==> src/rtl/pixel_write_arbiter_if.sv <==
// Requester-side pixel bus shared by the drawing engines and the frame-buffer write arbiter.
// Handshake: a beat transfers on a cycle where req_valid[i] && req_ready[i]; the requester holds
// valid, last and pixel data stable until then, and the arbiter never retracts ready within a cycle.
interface pixel_write_arbiter_if #(
    parameter int NUM_REQ = 4
);
    logic [NUM_REQ-1:0]   req_valid;
    logic [NUM_REQ-1:0]   req_last;
    logic [9*NUM_REQ-1:0] req_x;
    logic [8*NUM_REQ-1:0] req_y;
    logic [3*NUM_REQ-1:0] req_color;
    logic [NUM_REQ-1:0]   req_ready;

    modport master (
        output req_valid, req_last, req_x, req_y, req_color,
        input  req_ready
    );

    modport slave (
        input  req_valid, req_last, req_x, req_y, req_color,
        output req_ready
    );
endinterface

==> src/rtl/pixel_write_arbiter.sv <==
// Round-robin, burst-locked arbiter for the VGA adapter's single pixel write port.
// Accepted on-screen pixels are registered onto vga_*; off-screen pixels are counted and dropped.
module pixel_write_arbiter #(
    parameter int NUM_REQ      = 4,
    parameter int LOCK_TIMEOUT = 1023,
    parameter int SCREEN_W     = 320,
    parameter int SCREEN_H     = 240
) (
    input  logic                 clk,
    input  logic                 rst,
    pixel_write_arbiter_if.slave req_if,
    output logic [8:0]           vga_x,
    output logic [7:0]           vga_y,
    output logic [2:0]           vga_color,
    output logic                 vga_plot,
    output logic                 busy,
    output logic [2:0]           owner,
    output logic [15:0]          drop_cnt,
    output logic                 timeout_err,
    output logic                 dbg_state
);
    localparam int CNT_W = $clog2(LOCK_TIMEOUT + 1);

    typedef enum logic {IDLE = 1'b0, LOCKED = 1'b1} state_t;

    state_t           state_q, state_d;
    logic [2:0]       owner_q, owner_d;
    logic [2:0]       rr_ptr_q, rr_ptr_d;
    logic [CNT_W-1:0] idle_cnt_q, idle_cnt_d;
    logic             timeout_err_q, timeout_err_d;
    logic [15:0]      drop_cnt_q, drop_cnt_d;
    logic [8:0]       vga_x_q, vga_x_d;
    logic [7:0]       vga_y_q, vga_y_d;
    logic [2:0]       vga_color_q, vga_color_d;
    logic             vga_plot_q, vga_plot_d;

    logic [NUM_REQ-1:0] ready;
    logic               hi_found, lo_found;
    logic [2:0]         hi_win, lo_win, win;
    logic               own_valid, own_last, win_last;
    logic               acc;
    logic [2:0]         acc_idx;
    logic [8:0]         sel_x;
    logic [7:0]         sel_y;
    logic [2:0]         sel_c;
    logic               on_screen;

    function automatic logic [2:0] next_idx(input logic [2:0] v);
        return (v == 3'(NUM_REQ - 1)) ? 3'd0 : v + 3'd1;
    endfunction

    // Lowest valid index at or above rr_ptr wins; otherwise wrap to the lowest valid index overall.
    always_comb begin
        hi_found = 1'b0;
        lo_found = 1'b0;
        hi_win   = 3'd0;
        lo_win   = 3'd0;
        for (int i = NUM_REQ - 1; i >= 0; i--) begin
            if (req_if.req_valid[i]) begin
                lo_found = 1'b1;
                lo_win   = 3'(i);
                if (3'(i) >= rr_ptr_q) begin
                    hi_found = 1'b1;
                    hi_win   = 3'(i);
                end
            end
        end
        win = hi_found ? hi_win : lo_win;
    end

    always_comb begin
        own_valid = 1'b0;
        own_last  = 1'b0;
        win_last  = 1'b0;
        for (int i = 0; i < NUM_REQ; i++) begin
            if (owner_q == 3'(i)) begin
                own_valid = req_if.req_valid[i];
                own_last  = req_if.req_last[i];
            end
            if (win == 3'(i)) win_last = req_if.req_last[i];
        end
    end

    always_comb begin
        state_d       = state_q;
        owner_d       = owner_q;
        rr_ptr_d      = rr_ptr_q;
        idle_cnt_d    = idle_cnt_q;
        timeout_err_d = timeout_err_q;
        ready         = '0;
        acc           = 1'b0;
        acc_idx       = owner_q;
        case (state_q)
            IDLE: begin
                if (lo_found) begin
                    ready   = NUM_REQ'(1) << win;
                    acc     = 1'b1;
                    acc_idx = win;
                    owner_d = win;
                    if (win_last) begin
                        rr_ptr_d = next_idx(win);
                    end else begin
                        state_d    = LOCKED;
                        idle_cnt_d = '0;
                    end
                end
            end
            LOCKED: begin
                // A counter already at the limit revokes this cycle, even if the owner's valid just returned.
                if (idle_cnt_q == CNT_W'(LOCK_TIMEOUT)) begin
                    state_d       = IDLE;
                    rr_ptr_d      = next_idx(owner_q);
                    timeout_err_d = 1'b1;
                end else if (own_valid) begin
                    ready      = NUM_REQ'(1) << owner_q;
                    acc        = 1'b1;
                    idle_cnt_d = '0;
                    if (own_last) begin
                        state_d  = IDLE;
                        rr_ptr_d = next_idx(owner_q);
                    end
                end else begin
                    idle_cnt_d = idle_cnt_q + CNT_W'(1);
                end
            end
            default: state_d = IDLE;
        endcase
    end

    always_comb begin
        sel_x = '0;
        sel_y = '0;
        sel_c = '0;
        for (int i = 0; i < NUM_REQ; i++) begin
            if (acc_idx == 3'(i)) begin
                sel_x = req_if.req_x[9*i +: 9];
                sel_y = req_if.req_y[8*i +: 8];
                sel_c = req_if.req_color[3*i +: 3];
            end
        end
        on_screen = (32'(sel_x) < SCREEN_W) && (32'(sel_y) < SCREEN_H);
    end

    always_comb begin
        vga_x_d     = vga_x_q;
        vga_y_d     = vga_y_q;
        vga_color_d = vga_color_q;
        vga_plot_d  = 1'b0;
        drop_cnt_d  = drop_cnt_q;
        if (acc) begin
            if (on_screen) begin
                vga_plot_d  = 1'b1;
                vga_x_d     = sel_x;
                vga_y_d     = sel_y;
                vga_color_d = sel_c;
            end else if (drop_cnt_q != 16'hFFFF) begin
                drop_cnt_d = drop_cnt_q + 16'd1;
            end
        end
    end

    always_ff @(posedge clk or negedge rst) begin
        if (!rst) begin
            state_q       <= IDLE;
            owner_q       <= 3'd0;
            rr_ptr_q      <= 3'd0;
            idle_cnt_q    <= '0;
            timeout_err_q <= 1'b0;
            drop_cnt_q    <= 16'd0;
            vga_x_q       <= 9'd0;
            vga_y_q       <= 8'd0;
            vga_color_q   <= 3'd0;
            vga_plot_q    <= 1'b0;
        end else begin
            state_q       <= state_d;
            owner_q       <= owner_d;
            rr_ptr_q      <= rr_ptr_d;
            idle_cnt_q    <= idle_cnt_d;
            timeout_err_q <= timeout_err_d;
            drop_cnt_q    <= drop_cnt_d;
            vga_x_q       <= vga_x_d;
            vga_y_q       <= vga_y_d;
            vga_color_q   <= vga_color_d;
            vga_plot_q    <= vga_plot_d;
        end
    end

    // Ready is gated by reset so no beat can be claimed while the flops are held.
    assign req_if.req_ready = rst ? ready : '0;
    assign vga_x       = vga_x_q;
    assign vga_y       = vga_y_q;
    assign vga_color   = vga_color_q;
    assign vga_plot    = vga_plot_q;
    assign busy        = (state_q == LOCKED);
    assign owner       = owner_q;
    assign drop_cnt    = drop_cnt_q;
    assign timeout_err = timeout_err_q;
    assign dbg_state   = (state_q == LOCKED);
endmodule

==> src/flat_wrapper.sv <==
// flat-port wrapper written by rule: the top's interface ports become plain ports
module pixel_write_arbiter_flat 
#(
    parameter int NUM_REQ      = 4,
    parameter int LOCK_TIMEOUT = 1023,
    parameter int SCREEN_W     = 320,
    parameter int SCREEN_H     = 240
)
  (clk, rst, vga_x, vga_y, vga_color, vga_plot, busy, owner, drop_cnt, timeout_err, dbg_state, req_if_req_valid, req_if_req_last, req_if_req_x, req_if_req_y, req_if_req_color, req_if_req_ready);
  pixel_write_arbiter_if #(.NUM_REQ(NUM_REQ)) req_if_i ();
  input  logic clk;
  input  logic rst;
  output logic [8:0] vga_x;
  output logic [7:0] vga_y;
  output logic [2:0] vga_color;
  output logic vga_plot;
  output logic busy;
  output logic [2:0] owner;
  output logic [15:0] drop_cnt;
  output logic timeout_err;
  output logic dbg_state;
  input wire logic [$bits(req_if_i.req_valid)-1:0] req_if_req_valid;
  input wire logic [$bits(req_if_i.req_last)-1:0] req_if_req_last;
  input wire logic [$bits(req_if_i.req_x)-1:0] req_if_req_x;
  input wire logic [$bits(req_if_i.req_y)-1:0] req_if_req_y;
  input wire logic [$bits(req_if_i.req_color)-1:0] req_if_req_color;
  output wire logic [$bits(req_if_i.req_ready)-1:0] req_if_req_ready;
  assign req_if_i.req_valid = req_if_req_valid;
  assign req_if_i.req_last = req_if_req_last;
  assign req_if_i.req_x = req_if_req_x;
  assign req_if_i.req_y = req_if_req_y;
  assign req_if_i.req_color = req_if_req_color;
  assign req_if_req_ready = req_if_i.req_ready;
  pixel_write_arbiter #(.NUM_REQ(NUM_REQ), .LOCK_TIMEOUT(LOCK_TIMEOUT), .SCREEN_W(SCREEN_W), .SCREEN_H(SCREEN_H)) u_core (.clk(clk), .rst(rst), .req_if(req_if_i), .vga_x(vga_x), .vga_y(vga_y), .vga_color(vga_color), .vga_plot(vga_plot), .busy(busy), .owner(owner), .drop_cnt(drop_cnt), .timeout_err(timeout_err), .dbg_state(dbg_state));
endmodule
==> config.mk <==
export PLATFORM = asap7
export DESIGN_NAME = pixel_write_arbiter_flat
export DESIGN_NICKNAME = d
export VERILOG_FILES = /design/src/rtl/pixel_write_arbiter_if.sv /design/src/rtl/pixel_write_arbiter.sv /design/src/flat_wrapper.sv
export SDC_FILE = /design/constraint.sdc
export NUM_CORES = 1
export LEC_CHECK = 0
export ABC_AREA = 1
export BUFFER_PORTS_ARGS = -buffer_cell BUFx4_ASAP7_75t_R
export CORE_MARGIN = 2.5
export CORE_UTILIZATION = 25
export CORNER = BC
export CTS_BUF_LIST = BUFx8_ASAP7_75t_R
export CTS_CLUSTER_DIAMETER = 15
export DETAILED_ROUTE_END_ITERATION = 10
export PLACE_DENSITY_LB_ADDON = 0.05
export SYNTH_ARGS = -nofsm -noshare
export SYNTH_HDL_FRONTEND = slang
export SYNTH_SLANG_ARGS = --single-unit
==> constraint.sdc <==
# times in ps, capacitances in fF
create_clock -name clk -period 350 [get_ports clk]
set_input_delay 70 -clock clk [delete_from_list [all_inputs] [get_ports clk]]
set_output_delay 70 -clock clk [all_outputs]
set_load 2 [all_outputs]
==> impl_metrics.toml, run 1 <==
[timing]
clock-skew-final_ps = 2.85
fin_crit_sh = 0.962
setup_viol = 0
worstMarginPinSlew_ps = 158
setup_ws_ps = 13.3
maxSlewHeadroom = 0.506
finalCriticalPeriod_ps = 337
rsz0062_at_grt = "false"
slew_viol_final = 0
setup_tns_ps = 0
fmax_mhz = 2970
final_hold_viol_count = 0

[power]
leakage_nw = 54.6
p_int_mw = 1.16
clkPwrFrac = 0.060
seqPwrFrac = 0.143
ir_worst_vdd_mv = 9.25
p_sw_mw = 1.29
switching_share = 0.526
powerDensity_nw_per_um2 = 26300
combPwrFrac = 0.797

[global_route]
grt_use_m2 = 0.106
m3_usage = 0.0874
grt_pass1_vias = 5231
grt_remaining_overflow = 0
grt_pass1_wl_mm = 3.02
gr-usage-all-layers = 0.0506
use_m4 = 0.0333
busiest_layer = "M2"
grt_max_degree = 53

[floorplanning]
dieWidth_um = 21.7
io_pins = 137
num_rows = 61
die_y_um = 21.7
initial_core_util = 0.254
design.core.area_um2 = 274
die_area_um2 = 470

[layout]
most-common-layout-cells = "135 x BUFx4, 85 x NAND2x1, 79 x INVx1"
diodes = 0
final_common_cell = "BUFx4"
nets = 865
area_delta_synth_final_pct = 33.7
multi_input_area_um2 = 42.7
utilization = 0.340
fillers = 1428
seq_area_um2 = 20.8
drive_gt1_frac = 0.339

[synthesis]
ys_seq_elements = 55
yosys-top-cells-area = "DFFASRHQNx1 30%, NAND2x1 11%, OAI21x1 8.0%"
yosysTopAreaCell = "DFFASRHQNx1"
synth.distinct_cells = 32
yosys_warnings = 1
ys_seq_area_frac = 0.300
netlist_area_um2 = 69.6
synth_top_area_frac = 0.300
synth_area_per_cell_um2 = 0.125
syn_inst = 555

[drt]
vias = 5451
drtIter0Drc = 54
routed_via_density = 6.07
drtAntennaViolNets = 0
wl_m2_um = 769
wl_m3_um = 847
wl_m4_um = 247
dr.pass1.iters = 4
wl_per_cell_um = 2.24
drt-total-wl_mm = 2.01
drcViolationCount = 0

[placement]
dp_hpwl_mm = 1.66
pre_cts_ws_ps = -10.1
gp_congestion = 0.541
numPortBuffers = 136

[cts]
cts_sinks = 55
cts_buffers = 5
cts_htree_levels = 2
root_buffer = "BUFx8"
cts_tree = "built"
clk_pin_slew_worst_paths_ps = 16
clkLatencyLatePin_ps = 39
cts_buffer_depth = 2
hold_buffers = 0

[run_status]
outcome = "finished, final reports clean"

[setup_path]
endpoint_kind = "output port"
cp.required_ps = 280
r2r_slack_ps = 18
worstPathMaxFanout = 4
startpoint_type = "flop"
critical_path_class = "reg2out"
arrival_ps = 267

[min_path]
hp-class = "in2async"

[job]
drv_cap = 0
worst paths after layout:
| kind | from | endpoint | cells past startpoint |
|---|---|---|---|
| setup / recovery | u_core.idle_cnt_q[0] | req_if_req_ready[0] | 13 |
| hold / removal | rst | u_core.timeout_err | 1 |
| setup reg to reg | u_core.rr_ptr_q[2] | u_core.drop_cnt[5] | 15 |
| hold reg to reg | u_core.timeout_err | u_core.timeout_err | 1 |
| max in group asynchronous | rst | u_core.vga_y[5] | 2 |
| min in group clk | u_core.timeout_err | u_core.timeout_err | 1 |
logic make-up after synthesis:
group,Yosys count,synth area share
flip-flops,55,0.300
AO/OA/AOI/OAI,90,0.147
buffers and inverters,108,0.0888
other,1,0.000629
AND/OR/NAND/NOR,283,0.422
XOR/XNOR,18,0.0415
layout make-up:
| class | instances | share of cell area |
|---|---|---|
| Tie cell | 55 | 0.0259 |
| Timing Repair Buffer | 187 | 0.203 |
| Tap cell | 122 | 0.0382 |
| Sequential cell | 55 | 0.224 |
| Clock buffer | 5 | 0.00940 |
| Clock inverter | 3 | 0.00157 |
| Inverter | 80 | 0.0381 |
| Multi-Input combinational cell | 391 | 0.459 |
power groups by stage:
stage,registers [mW],clock network (mW),logic [mW]
floorplan,0.340,0,1.53
global placement,0.358,0,1.97
detailed placement,0.358,0,1.97
CTS,0.350,0.153,1.98
global route,0.353,0.159,2.06
finish,0.349,0.147,1.95
through the flow:
step,cells,cell area (um2),power (mW),hold WS (ps)
6_report,898,93.0,2.45,26.7
5_1_grt,898,93.0,2.57,24.9
4_1_cts,892,92.3,2.48,26.7
3_5_place_dp,881,90.9,2.33,37.8
3_3_place_gp,881,90.9,2.32,37.7
2_1_floorplan,609,72.0,1.87,35.9
per-layer routing:
metal  share of wire  up-vias
M7                 0        -
M6                 0        0
M5             0.073        0
M4              0.12       82
M3              0.42      249
M2              0.38     2936
M1                 -     2184
worst max-delay path: stages, from the launching register on:
cell         delay [ps]
DFFASRHQNx1          45
NOR2x1               14
AND2x2               20
NAND2x2              11
NOR2x1               12
AND2x4               19
NAND2x2               8
NOR2x1               12
NAND2x1              14
OAI21x1              11
INVx2                12
AO21x1               15
AND2x2               14
BUFx4                18
synth_stat cells:
cell,number
AO22x1,4
AND3x1,52
BUFx6f,4
INVx2,2
NOR3x1,3
AO32x1,6
XOR2x2,18
AND2x2,13
AOI22x1,1
NOR2x1,42
NAND3x1,32
INVx1,78
OAI21x1,48
AND2x4,1
BUFx12f,1
OAI22x1,1
OA211x2,1
BUFx4f,3
NAND2x1,87
OR3x1,5
OR4x1,15
DFFASRHQNx1,55
TIEHIx1,1
BUFx2,20
OA21x2,4
NAND2x2,24
NAND3x2,1
AO21x1,13
AOI211x1,1
AOI21x1,11
NOR2x2,2
AND4x1,6
flip-flops by register name, indices dropped and copies added (netlist names), 3 cells and up:
name	flops
u_core.drop_cnt	16
u_core.idle_cnt_q	10
u_core.vga_x	9
u_core.vga_y	8
u_core.owner	3
u_core.rr_ptr_q	3
u_core.vga_color	3
repair_timing:
action / 4_1_cts / 5_1_grt
setup buffers: 3 / 6
resized for setup: 2 / 5
pin swaps: 3 / 5
gates cloned: 0 / 0
setup endpoints to repair: 4 / 21
No activity file was read; power rests on OpenSTA's default activity.
==> inputs of run 2 (changes only) <==
--- a/config.mk
+++ b/config.mk
@@ -13,7 +13,7 @@
 export CTS_BUF_LIST = BUFx8_ASAP7_75t_R
 export CTS_CLUSTER_DIAMETER = 15
 export DETAILED_ROUTE_END_ITERATION = 10
-export PLACE_DENSITY_LB_ADDON = 0.05
+export PLACE_DENSITY = 0.51
 export SYNTH_ARGS = -nofsm -noshare
 export SYNTH_HDL_FRONTEND = slang
 export SYNTH_SLANG_ARGS = --single-unit
==> run 2 against run 1 <==
Net effect: worst hold slack gained 0.36 ps; wire length decreased by 7.8%; non-clock buffer count rose by 1; design area about the same; sequential cell count did not move; clock power grew 3%; final cell count up 0.11%; power down 1.1%; sequential power hardly changed; clock-buffer cell count is the same; largest power group unchanged; highest routed layer is now M7.
==> impl_metrics.toml, run 2 (synthesis gave the netlist of run 1 again) <==
[setup_path]
cp.required_ps = 280
worstPathMaxFanout = 3
endpoint_kind = "output port"
critical_path_class = "reg2out"
r2r_cells = 14
crit_chain = "NOR2x1 -> AND2x4 -> NAND2x2 -> NOR2x1 -> AND2x4 -> NAND2x2 -> NOR2x1 -> NAND2x1 -> INVx1 -> NAND2x1 -> AO21x1 -> OA211x2 -> BUFx6f"
crit_family = "simple AND/OR/NAND/NOR gates"
startpoint = "u_core.idle_cnt_q[1]"
cp_common_cell = "NOR2x1"
endpoint = "req_if_req_ready[3]"
startpoint_type = "flop"
r2r-start = "u_core.rr_ptr_q[2]"
arrival_ps = 270
max_stage_delay_ps = 49
path_buf_inv = 2
r2r_end = "u_core.drop_cnt[2]"
slowest_stage = "DFFASRHQNx1"
worst-path-stages = 13
r2r_slack_ps = 19

[layout]
utilization = 0.340
nets = 866
area_delta_synth_final_pct = 33.8
largest_register_ffs = 16
drive_gt1_frac = 0.340
fillers = 1382
final_common_cell = "BUFx4"
diodes = 0
most-common-layout-cells = "132 x BUFx4, 85 x NAND2x1, 78 x INVx1"
design_area_um2 = 93.1

[drt]
routed_via_density = 5.96
wl_per_cell_um = 2.06
wl_m3_um = 794
dr.pass1.iters = 4
wl_m4_um = 221
drtAntennaViolNets = 0
vias = 5357
drtIter0Drc = 103
drt-total-wl_mm = 1.85
drcViolationCount = 0
wl_m2_um = 688

[timing]
rsz0062_at_grt = "true"
fin_crit_sh = 0.972
finalCriticalPeriod_ps = 340
fmax_mhz = 2940
setup_viol = 0
maxSlewHeadroom = 0.535
timing.hold.ws_ps = 27.1
setup_tns_ps = 0
clock-skew-final_ps = 2.89
worstMarginPinSlew_ps = 149
slew_viol_final = 0
final_hold_viol_count = 0

[global_route]
gr-usage-all-layers = 0.0470
grt_remaining_overflow = 0
grt_pass1_wl_mm = 2.83
grt_max_degree = 55
grt_pass1_vias = 5110

[floorplanning]
dieWidth_um = 21.7
num_rows = 61
design.core.area_um2 = 274
initial_core_util = 0.254
die_y_um = 21.7
die_area_um2 = 470
io_pins = 137

[cts]
cts_buffers = 5
cts_htree_levels = 2
cts_buffer_depth = 2
cts_sinks = 55
cts_tree = "built"
root_buffer = "BUFx8"
clk_pin_slew_worst_paths_ps = 15
clkLatencyLatePin_ps = 40

[power]
powerDensity_nw_per_um2 = 26000
leakage_nw = 54.8
ir_worst_vdd_mv = 9.52
total_power_mw = 2.42

[placement]
placed_area_um2 = 90.8
numPortBuffers = 136
dp_hpwl_mm = 1.56
gp_congestion = 0.544

[run_status]
outcome = "finished, final reports clean"

[job]
drv_cap = 0

[min_path]
hp-class = "in2async"
run 2: cell types whose count changed in the layout (fill, tap and decap cells not counted), sizes merged:
cell	change
BUF	+1
run 2: where the power goes:
part	internal, mW	switching, mW
clock network	0.0688	0.0819
logic	0.777	1.14
registers	0.304	0.0465
run 2: cell type report:
cell class                 count  area, um2  area share
clock inverter                 3      0.190     0.00204
inverter                      80       3.54      0.0381
tap                          122       3.56      0.0382
sequential                    55       20.8       0.224
timing repair buffer         188       18.9       0.203
multi-input combinational    391       42.7       0.459
tie                           55       2.41      0.0258
clock buffer                   5      0.875     0.00940
run 2: worst min-delay path by stage:
| stage | to | slack, ps | startpoint |
|---|---|---|---|
| after detailed placement | u_core.timeout_err | 38 | u_core.timeout_err |
| after global placement | u_core.timeout_err | 38 | u_core.timeout_err |
| after global routing | u_core.rr_ptr_q[2] | 25 | rst |
| final | u_core.rr_ptr_q[2] | 27 | rst |
| after CTS | u_core.rr_ptr_q[2] | 25 | rst |
| after floorplan | u_core.timeout_err | 36 | u_core.timeout_err |
run 2: metrics by stage:
step	worst slack [ps]	std cells
CTS	0.442	895
finish	9.78	899
detailed placement	-4.10	881
global placement	-2.90	881
global route	-3.79	899
floorplan	14.4	609
run 2: layer usage:
layer / global-route usage / vias to the layer above / part of all wire
M7: 0 / - / 0.00054
M1: - / 2186 / -
M3: 0.0814 / 227 / 0.43
M2: 0.0964 / 2850 / 0.37
M6: 0 / 2 / 0
M5: 0.0261 / 2 / 0.079
M4: 0.0299 / 90 / 0.12
run 2: timing repair:
action | in CTS | in global routing
setup buffers | 6 | 4
gates resized for setup | 4 | 6
pin swaps | 6 | 7
setup endpoints to repair | 4 | 4
hold buffers | 0 | 0
==> inputs of run 3 (changes only) <==
==> constraint.sdc (replaced) <==
# times in ps, capacitances in fF
create_clock -name clk -period 400 [get_ports clk]
set_input_delay 80 -clock clk [delete_from_list [all_inputs] [get_ports clk]]
set_output_delay 80 -clock clk [all_outputs]
set_load 2 [all_outputs]
==> run 3 against run 2 <==
Net effect: clock-buffer cell count is 1 higher; first-iteration DRC count down 27%; critical path depth did not move; critical endpoint is now req_if_req_ready[2]; worst hold slack improved by 11 ps; power is 17% lower; highest routed layer is now M5; core utilization is 1.3 points lower; combinational power down 19%; sequential share of layout area is 0.86 points higher; global-route usage about the same; setup slack improved by 7.7 ps; clock skew rose by 1.2 ps; non-clock buffer count fell by 37.
==> impl_metrics.toml, run 3 (synthesis gave the netlist of run 1 again) <==
[run_status]
outcome = "finished, final reports clean"

[drt]
wl_per_cell_um = 2.15
routed_via_density = 6.01
vias = 5182
drt-total-wl_mm = 1.85
drtAntennaViolNets = 0
dr.pass1.iters = 4
drcViolationCount = 0
drtIter0Drc = 75

[cts]
root_buffer = "BUFx8"
cts_buffer_depth = 2
cts_buffers = 5
clkLatencyLatePin_ps = 41
cts_sinks = 55
cts_tree = "built"
clk_pin_slew_worst_paths_ps = 16
cts_htree_levels = 2

[setup_path]
r2r_cells = 15
r2r_end = "u_core.drop_cnt[13]"
r2r-start = "u_core.rr_ptr_q[0]"
arrival_ps = 303
r2r_slack_ps = 46
worstPathMaxFanout = 9
endpoint_kind = "output port"
cp.required_ps = 320
startpoint_type = "flop"
crit_chain = "NOR2x1 -> AND2x2 -> NAND2x1 -> NOR2x1 -> AND2x2 -> NAND2x1 -> NOR2x1 -> NAND2x1 -> OAI21x1 -> INVx2 -> AO21x1 -> AND2x2 -> BUFx4"
critical_path_class = "reg2out"
max_stage_delay_ps = 52
startpoint = "u_core.idle_cnt_q[1]"
slowest_stage = "DFFASRHQNx1"

[timing]
fmax_mhz = 2610
setup_tns_ps = 0
setup_viol = 0
clock-skew-final_ps = 4.05
finalCriticalPeriod_ps = 383
fin_crit_sh = 0.956
worstMarginPinSlew_ps = 142
rsz0062_at_grt = "false"
slew_viol_final = 0
final_hold_viol_count = 0
maxSlewHeadroom = 0.555

[layout]
nets = 829
seq_area_um2 = 20.8
final_common_cell = "BUFx4"
drive_gt1_frac = 0.305
diodes = 0
area_delta_synth_final_pct = 28.8
fillers = 1346
most-common-layout-cells = "136 x BUFx4, 87 x NAND2x1, 77 x INVx1"
instances_no_fill = 862
multi_input_area_um2 = 42.5
largest_register_ffs = 16

[power]
powerDensity_nw_per_um2 = 22300
ir_worst_vdd_mv = 8.08
leakage_nw = 51.3

[placement]
dp_hpwl_mm = 1.55
dp_cells = 854
gp_congestion = 0.532
numPortBuffers = 136

[job]
drv_cap = 0

[global_route]
grt_remaining_overflow = 0
gr-usage-all-layers = 0.0473
grt_max_degree = 55
grt_pass1_wl_mm = 2.84
grt_pass1_vias = 4918

[min_path]
holdPathEnd = "u_core.timeout_err"
hold_start = "u_core.timeout_err"
whs_path_depth = 1
hp-class = "reg2reg"

[floorplanning]
design.core.area_um2 = 274
die_y_um = 21.7
initial_core_util = 0.254
dieWidth_um = 21.7
num_rows = 61
io_pins = 137
die_area_um2 = 470
## run 3: cell count changes in the layout (fill, tap and decap cells not counted)
cell,change
BUFx6f,-2
BUFx4,+4
INVx3,-1
AND2x2,+2
BUFx4f,-3
INVx1,-1
NAND2x2,-2
INVx5,+1
BUFx8,+1
NAND2x1,+2
AND2x4,-2
BUFx3,-36
## run 3: where the power goes
group	internal (mW)	total, mW	switching [mW]
clock	0.0715	0.145	0.0738
sequential	0.266	0.309	0.0434
combinational	0.570	1.55	0.979
## run 3: how the worst max path moves through the flow
stage | to | slack, ps | cells past startpoint
after CTS | req_if_req_ready[2] | 8 | 13
after global routing | req_if_req_ready[0] | 3 | 13
after global placement | u_core.drop_cnt[4] | 24 | 18
after floorplan | u_core.drop_cnt[8] | 54 | 14
final | req_if_req_ready[2] | 17 | 13
after detailed placement | u_core.drop_cnt[9] | 20 | 16
## run 3: what timing repair did
action | CTS | global route
hold buffers | 0 | 0
gates resized for setup | 0 | 1
setup buffers | 0 | 0
setup endpoints to repair | 0 | 3
## run 3: routing by layer
layer	vias to the layer above	routed length (um)	global-route usage
M5	0	152	0.0261
M6	0	0	0
M7	-	0	0
M4	87	201	0.0281
M3	210	777	0.0796
M1	2112	-	-
M2	2773	723	0.102
## run 3: area by class of cell
cell class | instances | share of cell area
Clock buffer | 6 | 0.0117
Timing Repair Buffer | 151 | 0.173
Sequential cell | 55 | 0.233
Multi-Input combinational cell | 391 | 0.474
Inverter | 80 | 0.0395
Clock inverter | 2 | 0.00195
Tie cell | 55 | 0.0268
Tap cell | 122 | 0.0397
## run 3: worst max-delay path: cells and delay by family, from the launching register on
| kind | cells | cell delay, ps |
|---|---|---|
| AO/OA/AOI/OAI | 2 | 39 |
| flip-flops | 1 | 52 |
| buffers and inverters | 2 | 34 |
| AND/OR/NAND/NOR | 9 | 134 |
## run 3: per-stage QoR
| stage | util | setup WS (ps) | total power [mW] | area [um2] | hold slack, ps |
|---|---|---|---|---|---|
| 2_1_floorplan | - | 54.4 | 1.64 | 72.0 | 35.9 |
| 3_3_place_gp | 0.323 | 23.6 | 1.88 | 88.4 | 38.3 |
| 3_5_place_dp | 0.323 | 20.3 | 1.88 | 88.4 | 38.0 |
| 4_1_cts | 0.327 | 7.99 | 2.03 | 89.6 | 35.1 |
| 5_1_grt | 0.327 | 3.00 | 2.10 | 89.6 | 35.3 |
| 6_report | 0.327 | 17.5 | 2.00 | 89.6 | 37.8 |
